This design was run with modified .lib files in place of the original ASAP7 PDK's. Gate delays, capacitances and power were changed (see the excerpt below), so these are not the results of the original ASAP7. The PDK's .lef, .gds and wire RC files are unchanged.

<file path="src/rtl/alu_operand_sequencer.sv">
// alu_operand_sequencer: in-order command FIFO driving a fixed-latency ALU, result over valid/ready; define ALU_SELFCHECK_EN for the chk_err result checker
module alu_operand_sequencer #(
  parameter int DATA_WIDTH = 64,
  parameter int OP_WIDTH = 2,
  parameter int FIFO_DEPTH = 4,
  parameter int ALU_LAT = 1
) (
  input  logic                  clk,
  input  logic                  reset,
  input  logic                  cmd_valid,
  output logic                  cmd_ready,
  input  logic [OP_WIDTH-1:0]   cmd_op,
  input  logic [DATA_WIDTH-1:0] cmd_a,
  input  logic [DATA_WIDTH-1:0] cmd_b,
  output logic [DATA_WIDTH-1:0] alu_a,
  output logic [DATA_WIDTH-1:0] alu_b,
  output logic [OP_WIDTH-1:0]   alu_op,
  input  logic [DATA_WIDTH-1:0] alu_s,
  output logic                  res_valid,
  input  logic                  res_ready,
  output logic [DATA_WIDTH-1:0] res_data,
  output logic [OP_WIDTH-1:0]   res_op,
  output logic                  busy,
  output logic [31:0]           op_count,
  output logic                  chk_err
);
  localparam int AW = $clog2(FIFO_DEPTH);
  localparam int CW = $clog2(ALU_LAT + 1);
  typedef enum logic [1:0] {S_IDLE, S_WAIT, S_HOLD} state_t;
  state_t state_q, state_d;
  logic [DATA_WIDTH-1:0] fifo_a_q [FIFO_DEPTH];
  logic [DATA_WIDTH-1:0] fifo_b_q [FIFO_DEPTH];
  logic [OP_WIDTH-1:0] fifo_op_q [FIFO_DEPTH];
  logic [AW:0] wr_q, wr_d, rd_q, rd_d;
  logic [CW-1:0] cnt_q, cnt_d;
  logic [DATA_WIDTH-1:0] alu_a_q, alu_a_d, alu_b_q, alu_b_d, res_data_q, res_data_d;
  logic [OP_WIDTH-1:0] alu_op_q, alu_op_d, res_op_q, res_op_d;
  logic res_valid_q, res_valid_d;
  logic [31:0] op_count_q, op_count_d;
  logic empty, full, push, pop, sample;
  logic [DATA_WIDTH-1:0] head_a, head_b;
  logic [OP_WIDTH-1:0] head_op;
  assign empty = wr_q == rd_q;
  assign full = (wr_q ^ rd_q) == {1'b1, {AW{1'b0}}};
  assign push = cmd_valid && !full;
  assign pop = state_q == S_IDLE && !empty;
  assign sample = state_q == S_WAIT && cnt_q == CW'(1);
  assign head_a = fifo_a_q[rd_q[AW-1:0]];
  assign head_b = fifo_b_q[rd_q[AW-1:0]];
  assign head_op = fifo_op_q[rd_q[AW-1:0]];
  always_comb begin
    wr_d = push ? wr_q + (AW+1)'(1) : wr_q;
    rd_d = pop ? rd_q + (AW+1)'(1) : rd_q;
    alu_a_d = pop ? head_a : alu_a_q;
    alu_b_d = pop ? head_b : alu_b_q;
    alu_op_d = pop ? head_op : alu_op_q;
    cnt_d = pop ? CW'(ALU_LAT) : state_q == S_WAIT ? cnt_q - CW'(1) : cnt_q;
    res_data_d = sample ? alu_s : res_data_q;
    res_op_d = sample ? alu_op_q : res_op_q;
    res_valid_d = sample ? 1'b1 : (state_q == S_HOLD && res_ready) ? 1'b0 : res_valid_q;
    op_count_d = (state_q == S_HOLD && res_ready) ? op_count_q + 32'd1 : op_count_q;
    state_d = pop ? S_WAIT : sample ? S_HOLD : (state_q == S_HOLD && res_ready) ? S_IDLE : state_q;
  end
  always_ff @(posedge clk) begin
    if (push) begin
      fifo_a_q[wr_q[AW-1:0]] <= cmd_a;
      fifo_b_q[wr_q[AW-1:0]] <= cmd_b;
      fifo_op_q[wr_q[AW-1:0]] <= cmd_op;
    end
  end
  always_ff @(posedge clk) begin
    if (reset) begin
      state_q <= S_IDLE;
      wr_q <= '0;
      rd_q <= '0;
      cnt_q <= '0;
      alu_a_q <= '0;
      alu_b_q <= '0;
      alu_op_q <= '0;
      res_data_q <= '0;
      res_op_q <= '0;
      res_valid_q <= 1'b0;
      op_count_q <= '0;
    end else begin
      state_q <= state_d;
      wr_q <= wr_d;
      rd_q <= rd_d;
      cnt_q <= cnt_d;
      alu_a_q <= alu_a_d;
      alu_b_q <= alu_b_d;
      alu_op_q <= alu_op_d;
      res_data_q <= res_data_d;
      res_op_q <= res_op_d;
      res_valid_q <= res_valid_d;
      op_count_q <= op_count_d;
    end
  end
`ifdef ALU_SELFCHECK_EN
  logic [DATA_WIDTH-1:0] exp_q, exp_d;
  logic chk_err_q, chk_err_d;
  always_comb begin
    exp_d = !pop ? exp_q :
            head_op == OP_WIDTH'(0) ? head_a & head_b :
            head_op == OP_WIDTH'(1) ? head_a | head_b :
            head_op == OP_WIDTH'(2) ? head_a ^ head_b : head_a + head_b;
    chk_err_d = chk_err_q || (sample && alu_s != exp_q);
  end
  always_ff @(posedge clk) begin
    if (reset) begin
      exp_q <= '0;
      chk_err_q <= 1'b0;
    end else begin
      exp_q <= exp_d;
      chk_err_q <= chk_err_d;
    end
  end
  assign chk_err = chk_err_q;
`else
  assign chk_err = 1'b0;
`endif
  assign cmd_ready = !full;
  assign alu_a = alu_a_q;
  assign alu_b = alu_b_q;
  assign alu_op = alu_op_q;
  assign res_valid = res_valid_q;
  assign res_data = res_data_q;
  assign res_op = res_op_q;
  assign busy = state_q != S_IDLE || !empty;
  assign op_count = op_count_q;
endmodule

</file>
<file path="config.mk">
export PLATFORM = asap7
export DESIGN_NAME = alu_operand_sequencer
export DESIGN_NICKNAME = d
export VERILOG_FILES = /design/src/rtl/alu_operand_sequencer.sv
export SDC_FILE = /design/constraint.sdc
export NUM_CORES = 1
export LEC_CHECK = 0
export ABC_AREA = 1
export BUFFER_PORTS_ARGS = -buffer_cell BUFx2_ASAP7_75t_R
export CORE_UTILIZATION = 30
export CORNER = WC
export CTS_CLUSTER_DIAMETER = 25
export CTS_CLUSTER_SIZE = 14
export DETAILED_ROUTE_END_ITERATION = 7
export PLACE_DENSITY = 0.49
export SYNTH_ARGS = -nofsm -noshare
export SYNTH_HDL_FRONTEND = slang
export SYNTH_SLANG_ARGS = --single-unit
export WC_NLDM_LIB_FILES = /design/modified/asap7sc7p5t_AO_RVT_SS_nldm_211120.lib /design/modified/asap7sc7p5t_INVBUF_RVT_SS_nldm_220122.lib /design/modified/asap7sc7p5t_OA_RVT_SS_nldm_211120.lib /design/modified/asap7sc7p5t_SIMPLE_RVT_SS_nldm_211120.lib /design/modified/asap7sc7p5t_SEQ_RVT_SS_nldm_220123.lib
</file>
<file path="constraint.sdc">
# times in ps, capacitances in fF
create_clock -name clk -period 890 [get_ports clk]
set_clock_uncertainty 5 [all_clocks]
set_input_delay 44.5 -clock clk [delete_from_list [all_inputs] [get_ports clk]]
set_output_delay 44.5 -clock clk [all_outputs]
set_load 1 [all_outputs]
</file>
<file path="asap7_excerpts/config.mk">
# Excerpt of asap7/config.mk
# A value set with ?= is a default, which the design's own settings replace.
export DONT_USE_CELLS          = *x1p*_ASAP7* *xp*_ASAP7*
export DONT_USE_CELLS          += SDF* ICG*
export MIN_ROUTING_LAYER       ?= M2
export MIN_CLK_ROUTING_LAYER   ?= M4
export MAX_ROUTING_LAYER       ?= M7
</file>
<file path="asap7_excerpts/tech.lef">
# Excerpt of asap7/lef/asap7_tech_1x_201209.lef
LAYER M2
  TYPE ROUTING ;
  DIRECTION HORIZONTAL ;
  WIDTH 0.018 ;
  PITCH 0.045 0.036 ;
END M2
LAYER M3
  TYPE ROUTING ;
  DIRECTION VERTICAL ;
  PITCH 0.036 ;
  WIDTH 0.018 ;
END M3
LAYER M4
  TYPE ROUTING ;
  DIRECTION HORIZONTAL ;
  PITCH 0.048 ;
  WIDTH 0.024 ;
END M4
LAYER M5
  TYPE ROUTING ;
  DIRECTION VERTICAL ;
  PITCH 0.048 ;
  WIDTH 0.024 ;
END M5
LAYER M6
  TYPE ROUTING ;
  DIRECTION HORIZONTAL ;
  PITCH 0.064 ;
  WIDTH 0.032 ;
END M6
LAYER M7
  TYPE ROUTING ;
  DIRECTION VERTICAL ;
  PITCH 0.064 ;
  WIDTH 0.032 ;
  TYPE ROUTING ;
  DIRECTION VERTICAL ;
END M7
# Excerpt of asap7/lef/asap7sc7p5t_28_R_1x_220121a.lef
SITE asap7sc7p5t
  CLASS CORE ;
  SIZE 0.054 BY 0.270 ;
END asap7sc7p5t
</file>
<file path="asap7_excerpts/setRC.tcl">
# Excerpt of asap7/setRC.tcl
# kohm/um and fF/um, for estimates until the routed wires are extracted.
set_layer_rc -layer M2 -resistance 4.62311E-02 -capacitance 1.84542E-01
set_layer_rc -layer M3 -resistance 3.63251E-02 -capacitance 1.53955E-01
set_layer_rc -layer M4 -resistance 2.03083E-02 -capacitance 1.89434E-01
set_layer_rc -layer M5 -resistance 1.93005E-02 -capacitance 1.71593E-01
set_layer_rc -layer M6 -resistance 1.18619E-02 -capacitance 1.76146E-01
set_layer_rc -layer M7 -resistance 1.25311E-02 -capacitance 1.47030E-01
set_wire_rc -signal -resistance 3.23151E-02 -capacitance 1.73323E-01
set_wire_rc -clock -resistance 5.13971E-02 -capacitance 1.44549E-01
</file>
<file path="asap7_excerpts/modified/cells.lib">
/* Modified .lib (not the original ASAP7 values) */
/* Excerpt of the modified library that the flow read. It holds, for a selection of cell families,
   the type with the most total area after synthesis of run 1. It also covers part of the worst
   setup path after layout of run 1. Delay tables are given for some arcs of that path, cut to the
   rows and columns near its slews and loads. Of an arc's conditions, only those that set its delay
   on the path are kept. The other tables are samples, cut to their first index points. Units and
   nominal conditions, the same in each file, are given once. Everything else is left out. */
/* /design/modified/asap7sc7p5t_AO_RVT_SS_nldm_211120.lib (modified) */
library (asap7sc7p5t_AO_RVT_SS_nldm_211120) {
  delay_model : table_lookup;
  capacitive_load_unit (1,ff);
  leakage_power_unit : "1pW";
  time_unit : "1ps";
  voltage_unit : "1V";
  nom_voltage : 0.63;
  lu_table_template (delay_template_7x7_x1) {
    variable_1 : input_net_transition;
    variable_2 : total_output_net_capacitance;
  }
  cell (AO21x1_ASAP7_75t_R) {
    area : 0.08748;
    leakage_power () {
      value : 1723.22;
    }
    pin (Y) {
      direction : output;
      function : "(A1 * A2) + (B)";
      timing () {
        related_pin : "A1";
        timing_sense : positive_unate;
        timing_type : combinational;
        cell_rise (delay_template_7x7_x1) {
          index_1 ("5, 10");
          index_2 ("0.72, 1.44, 2.88");
          values ( \
            "22.0774, 26.7753, 35.4307", \
            "23.2071, 27.9078, 36.562" \
          );
        }
      }
    }
    pin (A1) {
      direction : input;
      capacitance : 0.668858;
    }
    pin (A2) {
      direction : input;
      capacitance : 0.686728;
    }
    pin (B) {
      direction : input;
      capacitance : 0.687883;
    }
  }
}
/* /design/modified/asap7sc7p5t_INVBUF_RVT_SS_nldm_220122.lib (modified) */
library (asap7sc7p5t_INVBUF_RVT_SS_nldm_211120) {
  lu_table_template (delay_template_7x7_x1) {
    variable_1 : input_net_transition;
    variable_2 : total_output_net_capacitance;
  }
  cell (BUFx2_ASAP7_75t_R) {
    area : 0.0729;
    leakage_power () {
      value : 2508.25;
    }
    pin (Y) {
      direction : output;
      function : "A";
      timing () {
        related_pin : "A";
        timing_sense : positive_unate;
        timing_type : combinational;
        cell_rise (delay_template_7x7_x1) {
          index_1 ("20, 40, 80, 160, 320");
          index_2 ("1.44, 2.88, 5.76, 11.52, 23.04, 46.08");
          values ( \
            "23.0207, 27.0812, 34.5267, 48.9181, 77.4089, 134.239", \
            "28.2605, 32.3368, 39.7893, 54.1161, 82.6141, 139.456", \
            "36.108, 40.2991, 47.8492, 62.277, 90.6814, 147.519", \
            "46.9167, 51.3642, 58.9718, 73.4865, 101.885, 158.615", \
            "61.4766, 66.5046, 74.5673, 88.8903, 117.313, 174.321" \
          );
        }
      }
    }
    pin (A) {
      direction : input;
      capacitance : 0.58754;
    }
  }
  cell (INVx1_ASAP7_75t_R) {
    area : 0.04374;
    leakage_power () {
      value : 756.659;
    }
    pin (Y) {
      direction : output;
      function : "!A";
    }
    pin (A) {
      direction : input;
      capacitance : 0.578766;
    }
  }
  cell (INVx2_ASAP7_75t_R) {
    area : 0.05832;
    pin (Y) {
      direction : output;
      function : "!A";
      timing () {
        related_pin : "A";
        timing_sense : negative_unate;
        timing_type : combinational;
        cell_rise (delay_template_7x7_x1) {
          index_1 ("80, 160, 320");
          index_2 ("2.88, 5.76");
          values ( \
            "21.956, 30.935", \
            "29.055, 41.5514", \
            "38.3194, 55.6885" \
          );
        }
      }
    }
    pin (A) {
      direction : input;
      capacitance : 1.10936;
    }
  }
}
/* /design/modified/asap7sc7p5t_OA_RVT_SS_nldm_211120.lib (modified) */
library (asap7sc7p5t_OA_RVT_SS_nldm_211120) {
  lu_table_template (delay_template_7x7_x1) {
    variable_1 : input_net_transition;
    variable_2 : total_output_net_capacitance;
  }
  power_lut_template (power_template_7x7_x1) {
    variable_1 : input_transition_time;
    variable_2 : total_output_net_capacitance;
  }
  cell (OAI21x1_ASAP7_75t_R) {
    area : 0.11664;
    leakage_power () {
      value : 3112.01;
    }
    pin (Y) {
      direction : output;
      function : "(!A1 * !A2) + (!B)";
      timing () {
        related_pin : "B";
        timing_sense : negative_unate;
        timing_type : combinational;
        when : "(!A1 * A2)";
        cell_rise (delay_template_7x7_x1) {
          index_1 ("5, 10, 20");
          index_2 ("0.72, 1.44, 2.88");
          values ( \
            "7.20992, 9.36945, 13.58", \
            "8.80185, 10.951, 15.2006", \
            "11.5518, 14.1667, 18.3997" \
          );
        }
      }
      internal_power () {
        related_pin : "B";
        when : "(!A1 * A2)";
        rise_power (power_template_7x7_x1) {
          index_1 ("5, 10");
          index_2 ("0.72, 1.44");
          values ( \
            "0.182219, 0.184499", \
            "0.17898, 0.181255" \
          );
        }
      }
    }
    pin (A1) {
      direction : input;
      capacitance : 0.945981;
    }
    pin (A2) {
      direction : input;
      capacitance : 0.804418;
    }
    pin (B) {
      direction : input;
      capacitance : 1.07416;
    }
  }
}
/* /design/modified/asap7sc7p5t_SIMPLE_RVT_SS_nldm_211120.lib (modified) */
library (asap7sc7p5t_SIMPLE_RVT_SS_nldm_211120) {
  lu_table_template (delay_template_7x7_x1) {
    variable_1 : input_net_transition;
    variable_2 : total_output_net_capacitance;
  }
  power_lut_template (power_template_7x7_x1) {
    variable_1 : input_transition_time;
    variable_2 : total_output_net_capacitance;
  }
  cell (AND3x1_ASAP7_75t_R) {
    area : 0.08748;
    leakage_power () {
      value : 1553.03;
    }
    pin (Y) {
      direction : output;
      function : "(A * B * C)";
      timing () {
        related_pin : "A";
        timing_sense : positive_unate;
        timing_type : combinational;
        cell_rise (delay_template_7x7_x1) {
          index_1 ("10, 20, 40");
          index_2 ("11.52, 23.04, 46.08");
          values ( \
            "69.7217, 118.337, 215.466", \
            "71.5988, 120.214, 217.316", \
            "75.4644, 124.089, 221.196" \
          );
        }
      }
    }
    pin (A) {
      direction : input;
      capacitance : 0.581588;
    }
    pin (B) {
      direction : input;
      capacitance : 0.541801;
    }
    pin (C) {
      direction : input;
      capacitance : 0.540964;
    }
  }
  cell (NAND2x1_ASAP7_75t_R) {
    area : 0.08748;
    leakage_power () {
      value : 1468.66;
    }
    pin (Y) {
      direction : output;
      function : "(!A) + (!B)";
      internal_power () {
        related_pin : "B";
        rise_power (power_template_7x7_x1) {
          index_1 ("5, 10, 20");
          index_2 ("0.72, 1.44");
          values ( \
            "0.159479, 0.164467", \
            "0.152929, 0.159175", \
            "0.147843, 0.151212" \
          );
        }
      }
    }
    pin (A) {
      direction : input;
      capacitance : 1.16537;
    }
    pin (B) {
      direction : input;
      capacitance : 1.1648;
    }
  }
  cell (NAND3x2_ASAP7_75t_R) {
    area : 0.2916;
    pin (Y) {
      direction : output;
      function : "(!A) + (!B) + (!C)";
      timing () {
        related_pin : "B";
        timing_sense : negative_unate;
        timing_type : combinational;
        cell_rise (delay_template_7x7_x1) {
          index_1 ("40, 80");
          index_2 ("1.44, 2.88, 5.76, 11.52");
          values ( \
            "19.7009, 23.0259, 29.1199, 41.5007", \
            "26.5083, 31.1017, 38.7477, 51.1937" \
          );
        }
      }
    }
    pin (A) {
      direction : input;
      capacitance : 3.10872;
    }
    pin (B) {
      direction : input;
      capacitance : 3.03568;
    }
    pin (C) {
      direction : input;
      capacitance : 2.7799;
    }
  }
  cell (NOR2x1_ASAP7_75t_R) {
    area : 0.08748;
    leakage_power () {
      value : 2191.1;
    }
    pin (Y) {
      direction : output;
      function : "(!A * !B)";
      timing () {
        related_pin : "A";
        timing_sense : negative_unate;
        timing_type : combinational;
        cell_rise (delay_template_7x7_x1) {
          index_1 ("5, 10, 20");
          index_2 ("0.72, 1.44, 2.88");
          values ( \
            "15.3392, 20.4543, 30.5729", \
            "17.1345, 22.2875, 32.4477", \
            "20.2424, 25.434, 35.6559" \
          );
        }
      }
    }
    pin (A) {
      direction : input;
      capacitance : 1.08124;
    }
    pin (B) {
      direction : input;
      capacitance : 1.099;
    }
  }
  cell (OR3x1_ASAP7_75t_R) {
    area : 0.08748;
    leakage_power () {
      value : 1610.33;
    }
    pin (Y) {
      direction : output;
      function : "(A) + (B) + (C)";
      timing () {
        related_pin : "A";
        timing_sense : positive_unate;
        timing_type : combinational;
        cell_rise (delay_template_7x7_x1) {
          index_1 ("5, 10");
          index_2 ("0.72, 1.44, 2.88");
          values ( \
            "13.0905, 16.4068, 22.7616", \
            "14.2773, 17.6099, 23.9945" \
          );
        }
      }
    }
    pin (A) {
      direction : input;
      capacitance : 0.604097;
    }
    pin (B) {
      direction : input;
      capacitance : 0.561993;
    }
    pin (C) {
      direction : input;
      capacitance : 0.562566;
    }
  }
  cell (TIELOx1_ASAP7_75t_R) {
    area : 0.04374;
    leakage_power () {
      value : 3.03887;
    }
    pin (L) {
      direction : output;
      function : "0";
    }
  }
  cell (XNOR2x1_ASAP7_75t_R) {
    area : 0.17496;
    leakage_power () {
      value : 3390.1;
    }
    pin (Y) {
      direction : output;
      function : "(A * B) + (!A * !B)";
      timing () {
        related_pin : "A";
        timing_sense : positive_unate;
        timing_type : combinational;
        when : "B";
        cell_fall (delay_template_7x7_x1) {
          index_1 ("80, 160");
          index_2 ("1.44, 2.88, 5.76");
          values ( \
            "31.4301, 35.6699, 43.6641", \
            "38.9505, 43.4197, 51.57" \
          );
        }
      }
    }
    pin (A) {
      direction : input;
      capacitance : 1.88069;
    }
    pin (B) {
      direction : input;
      capacitance : 1.89259;
    }
  }
}
/* /design/modified/asap7sc7p5t_SEQ_RVT_SS_nldm_220123.lib (modified) */
library (asap7sc7p5t_SEQ_RVT_SS_nldm_220123) {
  lu_table_template (delay_template_7x7) {
    variable_1 : input_net_transition;
    variable_2 : total_output_net_capacitance;
  }
  power_lut_template (passive_power_template_7x1) {
    variable_1 : input_transition_time;
  }
  cell (DFFHQNx1_ASAP7_75t_R) {
    area : 0.2916;
    leakage_power () {
      value : 4722.36;
    }
    pin (QN) {
      direction : output;
      function : "IQN";
    }
    pin (CLK) {
      direction : input;
      capacitance : 0.477903;
      internal_power () {
        when : "(!D * !QN)";
        fall_power (passive_power_template_7x1) {
          index_1 ("5, 10, 20");
          values ( \
            "0.23919, 0.238075, 0.235904" \
          );
        }
      }
    }
    pin (D) {
      direction : input;
      capacitance : 0.561457;
    }
    ff (IQN,IQNN) {
      clocked_on : "CLK";
      next_state : "!D";
    }
  }
  cell (DFFHQNx3_ASAP7_75t_R) {
    area : 0.32076;
    pin (QN) {
      direction : output;
      function : "IQN";
      timing () {
        related_pin : "CLK";
        timing_sense : non_unate;
        timing_type : rising_edge;
        cell_fall (delay_template_7x7) {
          index_1 ("5, 10, 20");
          index_2 ("23.04, 46.08, 92.16");
          values ( \
            "110.357, 139.387, 191.021", \
            "111.678, 140.66, 192.311", \
            "114, 143.016, 194.666" \
          );
        }
      }
    }
    pin (CLK) {
      direction : input;
      capacitance : 0.478797;
    }
    pin (D) {
      direction : input;
      capacitance : 0.561793;
    }
    ff (IQN,IQNN) {
      clocked_on : "CLK";
      next_state : "!D";
    }
  }
}
</file>
# results with the modified .lib
# ---- Yosys cells after proc, flatten, opt, wreduce, memory -nomap -nowiden
# Memories as Yosys holds them, arrays and structs flattened. A register that Yosys moved wholly into a read port is not among the register bits.
# Cells that the tools add are included.
dict set report word_totals {
  register_bits 108
  ram_bits 520
  input_bits 198
  out_inout_bits 232
  elab_cells 43
  mem_count 3
}
dict set report op_classes {
  addsub 4
  n_eq_ne 4
  mux 9
  bitwise_logic 1
  reduce_logical 13
}
# name words word_bits rd rd_clocked_by_memory_dff wr line_no
set memory_table {}
lappend memory_table {fifo_a_q 4 64 1 1 1 31} ;# logic [DATA_WIDTH-1:0] fifo_a_q [FIFO_DEPTH];
lappend memory_table {fifo_b_q 4 64 1 1 1 32} ;# logic [DATA_WIDTH-1:0] fifo_b_q [FIFO_DEPTH];
lappend memory_table {fifo_op_q 4 2 1 1 1 33} ;# logic [OP_WIDTH-1:0] fifo_op_q [FIFO_DEPTH];
# op count
set op_table {}
lappend op_table {{32-bit by 1-bit adder with 32-bit output (second input constant)} 1}
lappend op_table {{1-bit two-way mux} 7}
lappend op_table {{3-bit by 1-bit adder with 3-bit output (second input constant)} 2}
lappend op_table {{2-bit nonzero test} 3}
lappend op_table {{1-bit logical AND} 4}
lappend op_table {{2-bit two-way mux} 2}
lappend op_table {{3-bit equality test} 1}
lappend op_table {{3-bit equality test (second input constant)} 1}
lappend op_table {{3-bit nonzero test} 1}
lappend op_table {{3-bit XOR} 1}
lappend op_table {{2-bit by 1-bit equality test with 1-bit output (second input constant)} 1}
lappend op_table {{2-bit equality test (second input constant)} 1}
lappend op_table {{1-bit zero test} 2}
lappend op_table {{2-bit zero test} 1}
lappend op_table {{2-bit OR reduction} 1}
lappend op_table {{1-bit logical OR} 1}
lappend op_table {{1-bit subtractor (second input constant)} 1}

# ---- Logic depth before layout (Yosys ltp)
# Gate-level depths: netlist of run 1.
dict set report depth {
  ltp_word 6
  ltp_mapped 11
  ltp_nobuf 8
}

# ---- Worst setup path after synthesis of run 1
# No wires, ideal clock.
dict set report synth_timing {
  path_type {register -> register}
  startpoint {reg wr_q[1]}
  endpoint {mem fifo_a_q[2][0]}
  t_arrival_ps 281.7
  slack_ps 583.5
  path_stages_with_launch 11
  n_path_buf 3
  synth_period_minus_slack_ps 306.5
  cell_sequence {DFFHQNx1 > XNOR2x2 > NAND3x2 > NAND2x2 > INVx2 > AND3x1 > BUFx6f > BUFx12f > BUFx6f > NAND2x1 > OAI21x1}
}
dict set report synth_between {
  elab_chain_len 6
}
# item line_no
set synth_rtl {}
lappend synth_rtl {{from (decl)} 34} ;# logic [AW:0] wr_q, wr_d, rd_q, rd_d;
lappend synth_rtl {{from (signal assigned)} 86} ;# wr_q <= wr_d;
lappend synth_rtl {{3-bit XOR} 44} ;# assign full = (wr_q ^ rd_q) == {1'b1, {AW{1'b0}}};
lappend synth_rtl {{3-bit equality test} 44}
lappend synth_rtl {{1-bit zero test} n/a}
lappend synth_rtl {{net cmd_ready} 11} ;# output logic cmd_ready,
lappend synth_rtl {{1-bit logical AND} 45} ;# assign push = cmd_valid && !full;
lappend synth_rtl {{1-bit two-way mux} 65} ;# if (push) begin
lappend synth_rtl {{1-bit two-way mux (not written as such)} 66} ;# fifo_a_q[wr_q[AW-1:0]] <= cmd_a;
lappend synth_rtl {{to (decl)} 31}
# The timed path passes the listed nets, and every way through them passes these cells.

# ---- Worst setup path after layout of run 1
dict set report layout_timing {
  startpoint {reg rd_q[0]}
  endpoint {mem fifo_b_q[1][56]}
}
dict set report layout_between {
  elab_chain_len 6
}
# item line_no
set layout_rtl {}
lappend layout_rtl {{from (decl)} 34}
lappend layout_rtl {{from (signal assigned)} 87} ;# rd_q <= rd_d;
lappend layout_rtl {{3-bit XOR} 44}
lappend layout_rtl {{3-bit equality test} 44}
lappend layout_rtl {{1-bit zero test} 45}
lappend layout_rtl {{1-bit logical AND} 45}
lappend layout_rtl {{1-bit two-way mux} 65}
lappend layout_rtl {{1-bit two-way mux (not written as such)} 67} ;# fifo_b_q[wr_q[AW-1:0]] <= cmd_b;
lappend layout_rtl {{to (decl)} 32}
# No other way between the ends.

# ---- Use of the excerpt's cells after synthesis of run 1
# cell count total_area_um2
set synth_cells_by_type {}
lappend synth_cells_by_type {DFFHQNx1 758 221.033}
lappend synth_cells_by_type {OAI21x1 406 47.356}
lappend synth_cells_by_type {NAND2x1 435 38.054}
lappend synth_cells_by_type {AO21x1 398 34.817}
lappend synth_cells_by_type {INVx1 516 22.570}
lappend synth_cells_by_type {BUFx2 238 17.350}
lappend synth_cells_by_type {AND3x1 183 16.009}
lappend synth_cells_by_type {OR3x1 134 11.722}
lappend synth_cells_by_type {NOR2x1 132 11.547}
lappend synth_cells_by_type {NAND3x2 1 0.292}
lappend synth_cells_by_type {XNOR2x1 1 0.175}
lappend synth_cells_by_type {INVx2 2 0.117}
lappend synth_cells_by_type {TIELOx1 1 0.044}
lappend synth_cells_by_type {{types not in the excerpt (17)} 597 70.553}
lappend synth_cells_by_type {{all cells} 3802 491.638}

# ---- Worst setup path after layout of run 1, arc by arc
# Loads are pin plus wire capacitance. Wire resistance can move a delay away from a plain table lookup.
dict set report layout_path_start {
  path_type {register -> register}
  launch_clock_arrival_ps 123.8
}
# cell arc edges input_wire_delay_ps input_transition_ps fanout output_load_fF cell_delay_ps
set layout_arcs {}
lappend layout_arcs {DFFHQNx3 {CLK -> QN} {rise -> fall} 0.0 16.2 43 45.54 131.8}
lappend layout_arcs {XNOR2x1 {A -> Y} {fall -> fall} 2.8 144.5 2 4.20 45.5}
lappend layout_arcs {NAND3x2 {B -> Y} {fall -> rise} 0.3 46.3 2 3.32 25.2}
lappend layout_arcs {NAND2x2 {B -> Y} {rise -> fall} 0.4 28.7 36 35.54 52.8}
lappend layout_arcs {INVx2 {A -> Y} {fall -> rise} 2.2 124.4 4 3.18 26.9}
lappend layout_arcs {AND3x1 {A -> Y} {rise -> rise} 0.3 34.3 19 24.83 124.6}
lappend layout_arcs {BUFx2 {A -> Y} {rise -> rise} 13.3 256.6 28 32.03 130.0}
lappend layout_arcs {NAND2x1 {B -> Y} {rise -> fall} 7.8 193.7 1 0.64 18.6}
lappend layout_arcs {BUFx2 {A -> Y} {fall -> fall} 0.0 26.5 1 1.14 26.4}
lappend layout_arcs {OAI21x1 {B -> Y} {fall -> rise} 0.1 10.4 1 0.76 9.0}
lappend layout_arcs {BUFx2 {A -> Y} {rise -> rise} 0.1 39.5 1 0.72 26.1}
dict set report layout_capture {
  t_arrival_ps 768.0
  required_time_ps 985.3
  slack_ps 217.3
}

# results with the modified .lib
==> flow_metrics.py, run 1 <==
metrics = {
    "hold_path": {
        "min_path_type": "primary input to flop",
        "worstHoldStart": "reset",
    },
    "synthesis": {
        "ys_seq_area_share_pct": 44.96,
        "synth_compound_area_share_pct": 25.02,
        "synth.cell_area_um2": 491.6,
        "synthCells": 3802,
        "synth_warnings": 1,
        "ys_ff_latch": 758,
        "synth_top_area_share_pct": 44.96,
        "synth_area_leaders": "DFFHQNx1, OAI21x1, NAND2x1",
        "synth_cell_types": 30,
        "synth_top_cell_by_area": "DFFHQNx1",
        "yosys.area_share.simple_pct": 18.87,
        "synth_nets": 4000,
        "synthAdderAreaFrac_pct": 0,
        "ys.flop_type": "DFFHQNx1",
        "ys_top_cells_by_count": "DFFHQNx1, INVx1, NAND2x1, OAI21x1, AO21x1",
        "synth_xor_area_share_pct": 0.1008,
        "synth.most_common_cell": "DFFHQNx1",
        "syn_avg_cell_area_um2": 0.1293,
        "synth_comb_area_leader": "compound AO/OA/AOI/OAI gates",
        "async_flop_share_pct": 0,
    },
    "drt": {
        "drt-m2-wl_um": 5412,
        "firstDrtPassIters": 4,
        "drt_wl_total_um": 12820,
        "topRoutingLayerUsed": "M5",
        "viasPerCell": 6.933,
        "drcViolationCount": 0,
        "wl_m3_um": 6130,
        "drtIter0Drc": 525,
        "routedWlPerCell_um": 2.414,
        "wl_m4_um": 947,
        "antenna_left": 0,
        "via_count": 36820,
    },
    "cells_and_area": {
        "seqCellArea_um2": 221.1,
        "nFillCells": 8080,
        "syn2layout_area_growth_pct": 21.29,
        "drive_gt1_share_pct": 34.98,
        "nets": 5109,
        "num_antenna_cells": 0,
        "multi_input_area_um2": 216.3,
    },
    "timing": {
        "final.period_utilization_pct": 75.59,
        "setup_viol": 0,
        "finalCriticalPeriod_ps": 672.7,
        "tightestPinTransition_ps": 290.5,
        "max-slew-margin-rel_pct": 9.227,
        "slew_viol_final": 0,
        "max_freq_mhz": 1486,
        "fin_setup_tns_ps": 0,
        "hold_violations": 0,
        "grt_setup_unrepaired": "false",
    },
    "global_route": {
        "grt_pass1_vias": 34510,
        "grt.total_usage_pct": 8.335,
        "grt_max_degree": 98,
        "grt_pass1_wl_um": 19300,
        "overflow": 0,
    },
    "job": {
        "cap_violations": 0,
    },
    "critical_path": {
        "cp-startpoint": "rd_q[0]",
        "cp-end-kind": "flop",
        "timing.rr.end": "fifo_b_q[1][56]",
        "r2r_start": "rd_q[0]",
        "worstPathCellList": "XNOR2x1 -> NAND3x2 -> NAND2x2 -> INVx2 -> AND3x1 -> BUFx2 -> NAND2x1 -> BUFx2 -> OAI21x1 -> BUFx2",
        "worstSetupStartpointType": "flop",
        "path_max_fanout": 43,
        "crit_required_ps": 985,
        "crit_end": "fifo_b_q[1][56]",
        "slowest_stage": "DFFHQNx3",
        "cp.buffers_inverters": 4,
        "worstSetupPathType": "flop to flop",
        "worstPathArrival_ps": 768,
        "reg2regPathDepth": 10,
        "cp.depth": 10,
        "rrSetupSlack_ps": 217,
        "crit_top_cell": "BUFx2",
        "slowest_delay_ps": 132,
        "critPathTopFamily": "simple AND/OR/NAND/NOR gates",
    },
    "run_status": {
        "status": "complete, no violations",
    },
    "clocking": {
        "cts_tree": "done",
        "cts_setup_buffers": 0,
        "cts_root_buffer": "BUFx8",
        "numCtsBuffers": 60,
        "clock_sinks": 758,
        "h-tree-depth": 2,
        "insertion_delay_ps": 124,
        "cts_buffer_depth": 3,
        "clk_transition_reported_paths_ps": 16,
    },
    "floorplanning": {
        "io_pins": 430,
        "design.core.area_mm2": 0.001627,
        "die_y_um": 42.48,
        "dieArea_mm2": 0.001805,
        "start_util_pct": 30.21,
        "rows": 149,
        "die_x_um": 42.48,
    },
    "pwr": {
        "ir_drop_uv": 2412,
        "p_total_mw": 2.541,
        "power_density_mw_per_mm2": 4261,
        "leakagePower_nw": 9933,
    },
    "placement": {
        "dpl.hpwl_um": 7642,
        "port_buffers": 428,
        "place_congestion": 0.5329,
    },
}
[layout by cell type (no fill, tap or decap), types with 3 or more instances in the layout]
master    count
AND3x1      183
NOR2x1      132
OAI21x1     406
BUFx16f      56
OA21x2      131
BUFx5         8
NAND2x1     435
NAND3x1      15
AOI22x1     130
DFFHQNx1    755
AND2x2       51
OR3x1       134
BUFx10        7
AOI21x1       3
BUFx2      1371
INVx1       536
INVx2         3
AND4x1       14
BUFx6f        6
BUFx8         5
BUFx3         7
OA211x2      67
AO21x1      398
OR4x1        65
INVx4         3
[layout make-up]
class | instances | area share [%]
Tie cell | 1 | 0.007335
Timing Repair Buffer | 1400 | 17.48
Sequential cell | 758 | 37.08
Tap cell | 373 | 1.824
Inverter | 518 | 3.829
Multi-Input combinational cell | 2172 | 36.27
Clock inverter | 27 | 0.3521
Clock buffer | 61 | 3.159
[routing by layer]
layer  up-vias  track usage, %
M1       14600               -
M2       20370           20.12
M3        1548           17.10
M4         303           1.680
M5           0           1.559
M6           0               0
M7           -               0
[worst min-delay path by stage]
stage / slack, ps / endpoint / depth (start not counted)
2_1_floorplan: 45 / fifo_a_q[2][0] / 1
3_3_place_gp: 46 / fifo_b_q[2][25] / 1
5_1_grt: -0.2 / res_data[12] / 5
6_report: 10 / alu_b[6] / 5
4_1_cts: -35 / res_data[8] / 3
3_5_place_dp: 46 / fifo_b_q[2][56] / 1
[report_power, final]
group          leakage, nW  internal [mW]  total (mW)  switching, mW
combinational         6010          0.415        1.06          0.640
sequential            3360          0.665       0.829          0.161
clock                  567          0.332       0.650          0.318
[repair_timing]
| item | CTS | global route |
|---|---|---|
| hold buffers | 880 | 34 |
| endpoints found under the hold margin | 603 | 33 |
| resized for setup | 0 | 0 |
[stage by stage]
stage,area [um^2],utilization [%],std cells,hold slack (ps),setup WS [ps]
finish,596.3,36.65,5310,9.672,217.3
global route,596.3,36.65,5310,-0.1588,181.0
CTS,593.4,36.47,5275,-35.35,204.2
detailed placement,508.3,31.24,4307,46.48,255.7
global placement,508.3,31.24,4307,46.09,260.9
floorplan,491.6,-,3802,44.87,583.5
[kinds of logic after synthesis]
| family | Yosys count |
|---|---|
| AOI/OAI and AO/OA | 1137 |
| and+or+nand+nor | 1032 |
| buffers and inverters | 871 |
| DFF | 758 |
| xor gates and xnor gates | 3 |
| other | 1 |
[worst reg2reg max path: cells and delay by family (launching register included)]
family          cells  stage delay (ps)
buf+inv             4              225
flops               1              132
compound gates      1                9
xor+xnor            1               48
simple gates        4              230
[state kept, by name, indices dropped and copies added (netlist names)]
| signal | cells |
|---|---|
| state_q | 2 |
| alu_a | 64 |
| fifo_op_q | 8 |
| cnt_q | 1 |
| wr_q | 3 |
| res_op | 2 |
| rd_q | 3 |
| alu_b | 64 |
| res_data | 64 |
| op_count | 32 |
| alu_op | 2 |
| fifo_a_q | 256 |
| fifo_b_q | 256 |
| res_valid | 1 |
Note: power is estimated with default switching activity, not from simulation.
==> inputs of run 2 (changes only) <==
ABC_AREA = 0   (was 1)
PLACE_DENSITY = 0.5   (was 0.49)
clock period = 625 ps   (was 890 ps; I/O delays follow)
# results with the modified .lib
==> run 2 against run 1 <==
  * Non-clock buffer count decreased by 70
  * Synthesized cell count grew 1.2%
  * Critical endpoint is now fifo_a_q[1][33]
  * Final area shrank 1.4%
==> flow_metrics.py, run 2 <==
metrics = {
    "synthesis": {
        "async_flop_share_pct": 0,
        "ys_seq_area_share_pct": 45.37,
        "synth_warnings": 1,
        "synthCells": 3846,
        "synth_top_area_share_pct": 45.37,
        "ys_ff_latch": 758,
        "synth_area_leaders": "DFFHQNx1, NAND2x1, OA211x2",
        "ys_top_cells_by_count": "DFFHQNx1, NAND2x1, INVx1, OA211x2, AO21x1",
        "synth.most_common_cell": "DFFHQNx1",
        "syn_avg_cell_area_um2": 0.1267,
        "synth.cell_area_um2": 487.2,
        "synth_cell_types": 29,
        "synth_nets": 4044,
        "synth_top_cell_by_area": "DFFHQNx1",
        "ys.flop_type": "DFFHQNx1",
    },
    "drt": {
        "drtIter0Drc": 526,
        "viasPerCell": 6.616,
        "drcViolationCount": 0,
        "topRoutingLayerUsed": "M6",
        "antenna_left": 0,
        "routedWlPerCell_um": 2.174,
        "via_count": 34930,
        "wl_m3_um": 5153,
        "drt-m2-wl_um": 5215,
        "drt_wl_total_um": 11470,
        "wl_m4_um": 769,
        "firstDrtPassIters": 4,
    },
    "floorplanning": {
        "io_pins": 430,
        "dieArea_mm2": 0.001789,
        "start_util_pct": 30.31,
        "rows": 148,
        "die_x_um": 42.30,
        "die_y_um": 42.30,
        "design.core.area_mm2": 0.001608,
    },
    "cells_and_area": {
        "nets": 5092,
        "num_antenna_cells": 0,
        "drive_gt1_share_pct": 42.77,
        "final_common_cell": "BUFx2",
        "stdcell_area_um2": 587.8,
        "final_cell_mix": "BUFx2, DFFHQNx1, NAND2x1, INVx1, OA211x2",
        "syn2layout_area_growth_pct": 20.64,
    },
    "global_route": {
        "grt_max_degree": 149,
        "grt_pass1_wl_um": 17530,
        "grt_pass1_vias": 32450,
        "overflow": 0,
        "grt.total_usage_pct": 7.509,
    },
    "placement": {
        "dpl.hpwl_um": 6810,
        "post_dp_cell_area_um2": 504.4,
        "place_congestion": 0.5341,
        "port_buffers": 428,
    },
    "hold_path": {
        "worstHoldStart": "alu_s[16]",
        "min_path_type": "primary input to flop",
        "worstHoldPathCells": 6,
    },
    "pwr": {
        "power_frac_comb_pct": 43.5,
        "power_density_mw_per_mm2": 6598,
        "ir_drop_uv": 2657,
        "clockPowerShare_pct": 23.4,
        "leakagePower_nw": 9817,
        "p_total_mw": 3.878,
        "power_frac_seq_pct": 33.0,
        "p_int_mw": 2.270,
        "swShare_pct": 41.22,
        "power_switching_mw": 1.599,
    },
    "clocking": {
        "numCtsBuffers": 60,
        "insertion_delay_ps": 126,
        "cts_tree": "done",
        "cts_resized": 0,
        "clk_transition_reported_paths_ps": 18,
        "clock_sinks": 758,
        "cts_root_buffer": "BUFx8",
        "h-tree-depth": 2,
        "cts_buffer_depth": 3,
        "postCtsHoldBufs": 855,
        "cts_setup_buffers": 0,
    },
    "timing": {
        "max-slew-margin-rel_pct": 2.848,
        "hold_slack_ps": 13.80,
        "fin_setup_tns_ps": 0,
        "slew_viol_final": 0,
        "setup_viol": 0,
        "tightestPinTransition_ps": 310.9,
        "hold_violations": 0,
        "final.period_utilization_pct": 84.60,
        "max_freq_mhz": 1891,
        "finalCriticalPeriod_ps": 528.7,
        "grt_setup_unrepaired": "false",
    },
    "critical_path": {
        "worstSetupPathType": "flop to flop",
        "worstPathArrival_ps": 631,
        "worstSetupStartpointType": "flop",
        "reg2regPathDepth": 7,
        "r2r_start": "rd_q[1]",
        "crit_required_ps": 727,
        "path_max_fanout": 98,
        "cp-startpoint": "rd_q[1]",
        "cp-end-kind": "flop",
    },
    "run_status": {
        "status": "complete, no violations",
    },
    "job": {
        "cap_violations": 0,
    },
}
run 2: layout make-up:
type,instances,area [um^2]
clock buffer,60,18.52
timing repair buffer,1330,100.7
sequential,758,221.1
clock inverter,16,1.706
inverter,499,21.90
tie,1,0.04374
tap,371,10.82
multi-input combinational,2244,213.0
fill,7953,1020
run 2: kinds of logic after synthesis:
kind of cell / count (synthesis) / share of synthesized area, %
AND/OR/NAND/NOR: 1351 / 24.42
AO/OA/AOI/OAI: 870 / 18.52
buffers and inverters: 843 / 10.92
flip-flops: 758 / 45.37
XOR/XNOR: 23 / 0.7631
other: 1 / 0.008977
run 2: power groups by stage:
stage | combinational, mW | clock [mW] | sequential [mW]
after detailed placement | 1.55 | 0 | 1.29
after floorplan | 1.27 | 0 | 1.26
after CTS | 1.70 | 0.931 | 1.28
after global placement | 1.55 | 0 | 1.30
final | 1.69 | 0.909 | 1.28
after global routing | 1.81 | 0.967 | 1.31
run 2: final timing paths:
path / endpoint / slack [ps]
worst min register to register: alu_b[1] / 57
worst min-delay path: res_data[16] / 14
worst max register to register: fifo_a_q[1][33] / 96
worst max-delay path: fifo_a_q[1][33] / 96
run 2: critical path: stages, from the launching register on:
cell and delay, ps:
DFFHQNx3 104, XNOR2x1 45, NAND3x2 23, AND4x1 61
BUFx10 54, NOR2x1 60, AO21x1 39, BUFx2 23
run 2: layer usage:
layer | track usage, % | vias up
M4 | 1.722 | 286
M1 | - | 14380
M2 | 18.85 | 19000
M7 | 0 | -
M6 | 0 | 0
M5 | 1.559 | 3
M3 | 14.54 | 1259
run 2: metrics by stage:
step	worst slack, ps	util, %	cells
finish	96.26	36.56	5279
global route	86.31	36.56	5279
detailed placement	123.0	31.37	4346
global placement	128.7	31.37	4346
CTS	108.0	36.51	5277
floorplan	294.9	-	3846
==> inputs of run 3 (changes only) <==
PLACE_DENSITY = 0.51   (was 0.5)
clock period = 440 ps   (was 625 ps; I/O delays follow)
# results with the modified .lib
==> run 3 against run 2 <==
  * Sequential cell count did not move
  * Via count rose by 2.0%
  * Sequential share of layout area fell by 0.90 points
  * Combinational power rose by 44%
  * Global-route usage rose by 0.057 points
  * Critical path depth rose by 2
  * First-iteration DRC count rose by 33%
  * Hold slack got worse by 5.7 ps
  * Register-to-register slack got worse by 73 ps
  * Critical path type unchanged
  * Largest cell class unchanged
==> flow_metrics.py, run 3 (synthesized netlist as in run 2, its figures left out) <==
metrics = {
    "run_status": {
        "status": "complete, no violations",
    },
    "pwr": {
        "p_int_mw": 3.256,
        "power_frac_seq_pct": 32.7,
        "ir_drop_uv": 5796,
        "leakagePower_nw": 10190,
        "power_density_mw_per_mm2": 9231,
        "power_frac_comb_pct": 43.9,
        "swShare_pct": 41.23,
        "power_switching_mw": 2.291,
        "clockPowerShare_pct": 23.4,
    },
    "clocking": {
        "cts_tree": "done",
        "cts_resized": 0,
        "clock_sinks": 758,
        "numCtsBuffers": 60,
        "insertion_delay_ps": 125,
        "cts_root_buffer": "BUFx8",
        "clk_transition_reported_paths_ps": 16,
        "cts_buffer_depth": 3,
        "cts_setup_buffers": 0,
        "postCtsHoldBufs": 894,
        "h-tree-depth": 2,
    },
    "hold_path": {
        "worstHoldPathCells": 6,
        "min_path_type": "primary input to flop",
        "worstHoldStart": "alu_s[57]",
        "whs_endpoint": "res_data[57]",
    },
    "timing": {
        "max_freq_mhz": 2398,
        "fin_setup_tns_ps": 0,
        "tightestPinTransition_ps": 235.0,
        "hold_violations": 0,
        "finalCriticalPeriod_ps": 417.1,
        "setup_viol": 0,
        "grt_setup_unrepaired": "false",
        "slew_viol_final": 0,
        "max-slew-margin-rel_pct": 26.56,
        "final.period_utilization_pct": 94.79,
    },
    "critical_path": {
        "cp.buffers_inverters": 4,
        "slowest_delay_ps": 81,
        "worstPathArrival_ps": 524,
        "timing.rr.end": "fifo_a_q[2][43]",
        "slowest_stage": "DFFHQNx3",
        "rrSetupSlack_ps": 23,
        "critPathTopFamily": "buffers and inverters",
        "worstPathCellList": "XNOR2x1 -> NAND3x2 -> AND4x1 -> BUFx2 -> BUFx6f -> BUFx6f -> NOR2x1 -> AO21x1 -> BUFx2",
        "cp-startpoint": "rd_q[0]",
        "r2r_start": "rd_q[0]",
        "cp-end-kind": "flop",
        "worstSetupPathType": "flop to flop",
        "worstSetupStartpointType": "flop",
        "path_max_fanout": 42,
        "crit_required_ps": 547,
        "reg2regPathDepth": 9,
    },
    "cells_and_area": {
        "final_cell_mix": "BUFx2, DFFHQNx1, NAND2x1, INVx1, OA211x2",
        "final_common_cell": "BUFx2",
        "stdcell_area_um2": 602.1,
        "num_antenna_cells": 0,
        "utilization_pct": 37.45,
        "drive_gt1_share_pct": 44.88,
        "syn2layout_area_growth_pct": 23.58,
        "nets": 5278,
    },
    "global_route": {
        "grt.total_usage_pct": 7.566,
        "grt_pass1_vias": 32370,
        "overflow": 0,
        "grt_max_degree": 111,
        "grt_pass1_wl_um": 17680,
    },
    "drt": {
        "routedWlPerCell_um": 2.148,
        "antenna_left": 0,
        "via_count": 35640,
        "viasPerCell": 6.521,
        "drt_wl_total_um": 11740,
        "firstDrtPassIters": 4,
        "drtIter0Drc": 699,
        "drcViolationCount": 0,
    },
    "placement": {
        "post_dp_cell_area_um2": 508.6,
        "dpl.hpwl_um": 7213,
        "port_buffers": 428,
        "place_congestion": 0.5418,
    },
    "job": {
        "cap_violations": 0,
    },
    "floorplanning": {
        "rows": 148,
        "io_pins": 430,
        "dieArea_mm2": 0.001789,
        "start_util_pct": 30.31,
        "design.core.area_mm2": 0.001608,
        "die_y_um": 42.30,
        "die_x_um": 42.30,
    },
}
run 3: cell types whose count changed in the layout (fill, tap and decap cells not counted), sizes merged:
| cell | delta |
|---|---|
| BUF | +187 |
| INV | -1 |
run 3: how the worst max path moves through the flow:
stage / to / cells after the start
2_1_floorplan: fifo_a_q[3][54] / 9
3_3_place_gp: fifo_b_q[0][1] / 7
3_5_place_dp: fifo_b_q[2][62] / 7
4_1_cts: fifo_a_q[2][43] / 9
5_1_grt: fifo_a_q[2][43] / 9
6_report: fifo_a_q[2][43] / 9
run 3: layout make-up:
type                    instances  area, um^2
repair buffers               1516       114.9
clock inverters                15       1.575
well taps                     371       10.82
inverters                     499       21.90
clock buffers                  61       18.84
flip-flops and latches        758       221.1
tie cells                       1     0.04374
fillers                      7774        1005
multi-input cells            2244       213.0
run 3: power groups by stage:
stage / sequential [mW] / combinational, mW / clock [mW]
after floorplan: 1.79 / 1.81 / 0
after CTS: 1.82 / 2.44 / 1.33
after global placement: 1.84 / 2.22 / 0
final: 1.82 / 2.44 / 1.30
after global routing: 1.85 / 2.61 / 1.38
after detailed placement: 1.83 / 2.22 / 0
run 3: worst reg2reg max path: cells and delay by family, from the launching register on:
| family | cells | stage delay [ps] |
|---|---|---|
| simple gates | 3 | 113 |
| buf+inv | 4 | 134 |
| xor+xnor | 1 | 38 |
| compound gates | 1 | 34 |
| flops | 1 | 81 |
run 3: per-layer routing:
metal,vias up,wire length (um),GRT usage [%]
M6,0,0,0
M3,1416,5306,14.55
M1,14750,-,-
M4,277,855,1.891
M5,2,305,1.468
M2,19200,5271,19.06
M7,-,0,0
run 3: through the flow:
stage                     hold WS, ps  power [mW]  std cells  setup slack, ps
after floorplan                 31.82       3.597       3846            109.9
after global placement          57.20       4.059       4390            66.90
after detailed placement        56.92       4.055       4390            65.38
after CTS                      -54.68       5.584       5360            21.98
after global routing           0.4879       5.845       5465            3.502
final                           8.098       5.558       5465            22.94
